**config.mk**
```make
export PLATFORM = asap7
export DESIGN_NAME = mem_scheduler
export DESIGN_NICKNAME = d
export VERILOG_FILES = /design/src/rtl/mem_scheduler_pkg.sv /design/src/rtl/rr_picker.sv /design/src/rtl/mem_scheduler.sv
export SDC_FILE = /design/constraint.sdc
export NUM_CORES = 1
export LEC_CHECK = 0
export BUFFER_PORTS_ARGS = -buffer_cell BUFx2_ASAP7_75t_R
export CORE_AREA = 0.8 0.8 13.6 13.8
export CORNER = TC
export DETAILED_ROUTE_END_ITERATION = 7
export DIE_AREA = 0 0 14.4 14.6
export GPL_TIMING_DRIVEN = 0
export PLACE_DENSITY_LB_ADDON = 0.1
export SLEW_MARGIN = 30
export SYNTH_ARGS = -nofsm -noshare
export SYNTH_HDL_FRONTEND = slang
export SYNTH_SLANG_ARGS = --single-unit
```
**constraint.sdc**
```tcl
# times in ps, capacitances in fF
create_clock -name clk -period 410 [get_ports clk]
set_input_delay 0 -clock clk [delete_from_list [all_inputs] [get_ports clk]]
set_output_delay 0 -clock clk [all_outputs]
set_load 1 [all_outputs]
```
**src/rtl/mem_scheduler_pkg.sv**
```systemverilog
// Types and constants shared by the memory scheduler and its arbitration logic.
package mem_scheduler_pkg;

    typedef enum logic {
        StIdle = 1'b0,
        StBusy = 1'b1
    } state_e;

    localparam int unsigned DEFAULT_TIMEOUT = 255;

endpackage

```
**src/rtl/rr_picker.sv**
```systemverilog
// Round-robin picker: one-hot grant to the first pending requester after the
// previous winner, scanning circularly.
module rr_picker #(
    parameter int unsigned NUM_REQ = 3,
    localparam int unsigned IdxW   = $clog2(NUM_REQ)
) (
    input  logic [NUM_REQ-1:0] i_req,
    input  logic [IdxW-1:0]    i_last,
    output logic [NUM_REQ-1:0] o_grant,
    output logic [IdxW-1:0]    o_idx
);

    logic            w_found;
    logic [IdxW-1:0] w_cand;

    always_comb begin
        o_grant = '0;
        o_idx   = '0;
        w_found = 1'b0;
        w_cand  = '0;
        // Offset 1 first, so the previous winner is considered last.
        for (int unsigned i = 1; i <= NUM_REQ; i++) begin
            w_cand = IdxW'((32'(i_last) + i) % NUM_REQ);
            if (!w_found && i_req[w_cand]) begin
                o_grant[w_cand] = 1'b1;
                o_idx           = w_cand;
                w_found         = 1'b1;
            end
        end
    end

endmodule

```
**src/rtl/mem_scheduler.sv**
```systemverilog
// Arbitrates several requesters onto one memory bus: round-robin grant, one
// transaction at a time, with a wait timeout that completes with a fault.
module mem_scheduler
    import mem_scheduler_pkg::*;
#(
    parameter int unsigned NUM_REQ = 3,
    parameter int unsigned TIMEOUT = DEFAULT_TIMEOUT
) (
    input  logic                     clk,
    input  logic                     reset,
    input  logic [NUM_REQ-1:0][31:0] req_address_in,
    input  logic [NUM_REQ-1:0]       req_read_in,
    input  logic [NUM_REQ-1:0]       req_write_in,
    input  logic [NUM_REQ-1:0][3:0]  req_write_mask_in,
    input  logic [NUM_REQ-1:0][31:0] req_write_value_in,
    output logic [NUM_REQ-1:0][31:0] req_read_value_out,
    output logic [NUM_REQ-1:0]       req_ready_out,
    output logic [NUM_REQ-1:0]       req_fault_out,
    output logic [31:0]              address_out,
    output logic                     read_out,
    output logic                     write_out,
    output logic [3:0]               write_mask_out,
    output logic [31:0]              write_value_out,
    input  logic [31:0]              read_value_in,
    input  logic                     ready_in,
    input  logic                     fault_in,
    output logic [NUM_REQ-1:0]       grant_out
);

    localparam int unsigned IdxW = $clog2(NUM_REQ);
    localparam int unsigned CntW = $clog2(TIMEOUT + 1);

    state_e              r_state;
    state_e              w_state_next;
    logic [NUM_REQ-1:0]  r_grant;
    logic [IdxW-1:0]     r_last;
    logic [CntW-1:0]     r_cnt;
    logic [NUM_REQ-1:0]  w_pending;
    logic [NUM_REQ-1:0]  w_pick;
    logic [IdxW-1:0]     w_pick_idx;
    logic                w_timeout;

    assign w_pending = req_read_in | req_write_in;
    assign w_timeout = (r_cnt == CntW'(TIMEOUT));

    rr_picker #(
        .NUM_REQ (NUM_REQ)
    ) u_rr_picker (
        .i_req   (w_pending),
        .i_last  (r_last),
        .o_grant (w_pick),
        .o_idx   (w_pick_idx)
    );

    always_comb begin
        w_state_next       = r_state;
        req_read_value_out = '0;
        req_ready_out      = '0;
        req_fault_out      = '0;
        address_out        = '0;
        read_out           = 1'b0;
        write_out          = 1'b0;
        write_mask_out     = '0;
        write_value_out    = '0;
        grant_out          = '0;
        case (r_state)
            StIdle: begin
                if (|w_pending) begin
                    w_state_next = StBusy;
                end
            end
            StBusy: begin
                grant_out = r_grant;
                // r_last doubles as the index of the current grant while busy.
                if (!w_pending[r_last]) begin
                    w_state_next = StIdle;
                end else begin
                    address_out     = req_address_in[r_last];
                    read_out        = req_read_in[r_last];
                    write_out       = req_write_in[r_last];
                    write_mask_out  = req_write_in[r_last] ? req_write_mask_in[r_last] : 4'b0;
                    write_value_out = req_write_value_in[r_last];
                    if (ready_in) begin
                        req_ready_out[r_last]      = 1'b1;
                        req_read_value_out[r_last] = read_value_in;
                        req_fault_out[r_last]      = fault_in;
                        w_state_next               = StIdle;
                    end else if (w_timeout) begin
                        req_ready_out[r_last] = 1'b1;
                        req_fault_out[r_last] = 1'b1;
                        w_state_next          = StIdle;
                    end
                end
            end
            default: w_state_next = StIdle;
        endcase
    end

    always_ff @(posedge clk or negedge reset) begin
        if (!reset) begin
            r_state <= StIdle;
            r_grant <= '0;
            r_last  <= IdxW'(NUM_REQ - 1);
            r_cnt   <= '0;
        end else begin
            r_state <= w_state_next;
            if (r_state == StIdle) begin
                if (|w_pending) begin
                    r_grant <= w_pick;
                    r_last  <= w_pick_idx;
                    r_cnt   <= '0;
                end
            end else if (w_state_next == StIdle) begin
                r_grant <= '0;
            end else begin
                r_cnt <= r_cnt + CntW'(1);
            end
        end
    end

endmodule

```
==> metrics.yaml <==
worstSetupStartpointType: "flop"
clockBufferDepth: 2
final_nets: 1234
insertion_delay_ps: 49
root_buffer: "BUFx4"
dp_hpwl_um: 2080
finalSetupViolations: 0
start_util_pct: 33.0
cp.required_ps: 410
avgSynthCellArea_um2: 0.100
drive_gt1_share_pct: 67.0
worst_slew_pin_slew_ps: 63.4
cts_max_level: 1
clock-sinks: 14
pre_cts_ws_ps: 103
syn-cell-area_um2: 54.5
critPathSlowestCell: "DFFASRHQNx1"
yosys_warnings: 1
antennaDiodeCount: 0
max_stage_delay_ps: 56
p_per_area_mw_per_mm2: 11300
num_vias: 7020
cts_resized: 0
synth_top_cell_by_area: "AND2x2"
crit_path_end_kind: "output pin"
fmax_ghz: 2.76
path_cells: "BUFx3 > INVx2 > AND3x1 > OA31x2 > BUFx2 > BUFx2 > AND2x2 > BUFx2"
place_area_um2: 88.5
rows: 48
ios: 421
grt_pass1_vias: 6571
hold_slack_ps: -0.0734
cap_violations: 0
netlist.area_leader.share_pct: 24.2
path_max_fanout: 10
p_leak_nw: 84.0
min_period_ps: 363
firstDrtPassIters: 4
syn_inst: 543
relSlewSlack_pct: 80.2
fin_ws_ps: 47.4
yosysMostFrequentCell: "AND2x2"
drt_iter0_drc: 159
clk_pin_slew_ps: 19
finalHoldViolCount: 2
status: "finished with violations"
die_h_um: 14.6
grt_pass1_wl_um: 3630
rsz0062_at_grt: "false"
synthTopCellsByArea: "AND2x2 (24%), AND3x1 (17%), AO22x1 (17%)"
ys_ff_latch: 14
seq_area_frac_synth_pct: 9.74
synth_cell_types: 26
area_delta_synth_final_pct: 64.2
cp_num_buf_inv: 5
overflow: 0
ant_nets: 0
cp_common_cell: "BUFx2"
arrival_ps: 363
synthArstFlopShare_pct: 100
grt_max_degree: 15
peakVddDrop_mv: 2.52
fin_cells: 1083
synthFlopType: "DFFASRHQNx1"
utilization_pct: 54.2
cts_buffers: 3
min_path_type: "primary input to asynchronous set/reset pin"
fin_skew_ps: 2.43
fin_crit_sh_pct: 88.4
finalPower_mw: 1.01
rrSetupSlack_ps: 112
die-area_um2: 210
viasPerCell: 6.48
timing.final.max_slew_violations: 0
routed_wl_um: 2440
critical-path-top-delay-family: "buffers and inverters"
cts_tree: "done"
violations: "negative hold slack"
tns_ps: 0
dp_cells: 1072
coreArea_um2: 165
design_area_um2: 89.5
cts_setup_buffers: 0
netlist_top_cells_count: "AND2x2 (151), AND3x1 (108), AO21x1 (77)"
drt-wirelength-per-cell_um: 2.25
place_congestion: 0.616
io_buffers: 420
grt_usage_pct: 13.4
dieWidth_um: 14.4
critPathKind: "flop to output pin"
drc: 0
==> cells in the final DEF, fill, tap and decap left out, types with 3 or more instances in the layout <==
cell and instances:
AND4x1 3, AND2x2 151, OR3x1 3, AO22x1 70, OAI22x1 5, TIEHIx1 14, DFFASRHQNx1 14, AO21x1 77
INVx1 13, OAI21x1 5, AO21x2 3, NOR2x1 10, BUFx2 486, AND3x1 108, OR2x2 3, BUFx4 3
OA21x2 5
==> worst register-to-register path: stages (launching register included) <==
cell and delay, ps:
DFFASRHQNx1 73, OR5x1 67, OA211x2 38, OA31x2 38
BUFx12f 26, OAI22x1 16, OA21x2 24
==> layer usage <==
| layer | vias up | share of wire [%] | wire length [um] | global-route usage, % |
|---|---|---|---|---|
| M4 | 257 | 17 | 421 | 8.88 |
| M6 | 0 | 0 | 0 | 0 |
| M7 | - | 0 | 0 | 0 |
| M1 | 2800 | - | - | - |
| M3 | 674 | 39 | 939 | 23.0 |
| M5 | 0 | 9.8 | 240 | 6.45 |
| M2 | 3289 | 34 | 837 | 28.2 |
==> kinds of logic (layout without fill, tap and decap cells) <==
logic type | Yosys count | count (layout) | synth area share (%)
buf+inv | 75 | 506 | 9.68
compound gates | 172 | 172 | 35.3
flops | 14 | 14 | 9.74
other cells | 1 | 14 | 0.0802
simple gates | 281 | 281 | 45.2
==> power breakdown <==
group | internal, mW | leakage (nW) | switching, mW | total (mW)
registers | 0.0448 | 2.14 | 0.00979 | 0.0546
clock network | 0.0213 | 0.597 | 0.0131 | 0.0344
logic | 0.486 | 81.3 | 0.435 | 0.921
total | 0.552 | 84.0 | 0.458 | 1.01
==> layout make-up <==
| type | instances | area [um^2] |
|---|---|---|
| Buffer | 61 | 4.65 |
| Clock buffer | 4 | 0.481 |
| Fill cell | 1072 | 75.7 |
| Inverter | 14 | 0.627 |
| Multi-Input combinational cell | 453 | 43.9 |
| Sequential cell | 14 | 5.31 |
| Tap cell | 96 | 2.80 |
| Tie cell | 14 | 0.612 |
| Timing Repair Buffer | 427 | 31.1 |
==> flip-flops by register name (all words and copies together), names as in the netlist <==
signal and count:
r_cnt 8, r_grant 3, r_last 2, r_state 1
==> repair_timing <==
action,4_1_cts,5_1_grt
hold buffers,7,0
hold endpoints to repair,17,0
setup endpoints to repair,0,0
==> worst paths after layout <==
| path | from | end | cells after the start |
|---|---|---|---|
| hold reg to reg | r_grant[1] | r_grant[1] | 1 |
| setup reg to reg | r_cnt[1] | r_cnt[3] | 6 |
| max in group asynchronous | reset | r_last[1] | 4 |
| setup / recovery | r_last[0] | address_out[6] | 8 |
| min in group clk | ready_in | r_cnt[6] | 4 |
| hold / removal | reset | r_cnt[3] | 4 |
(Power assumes the default switching activity.)
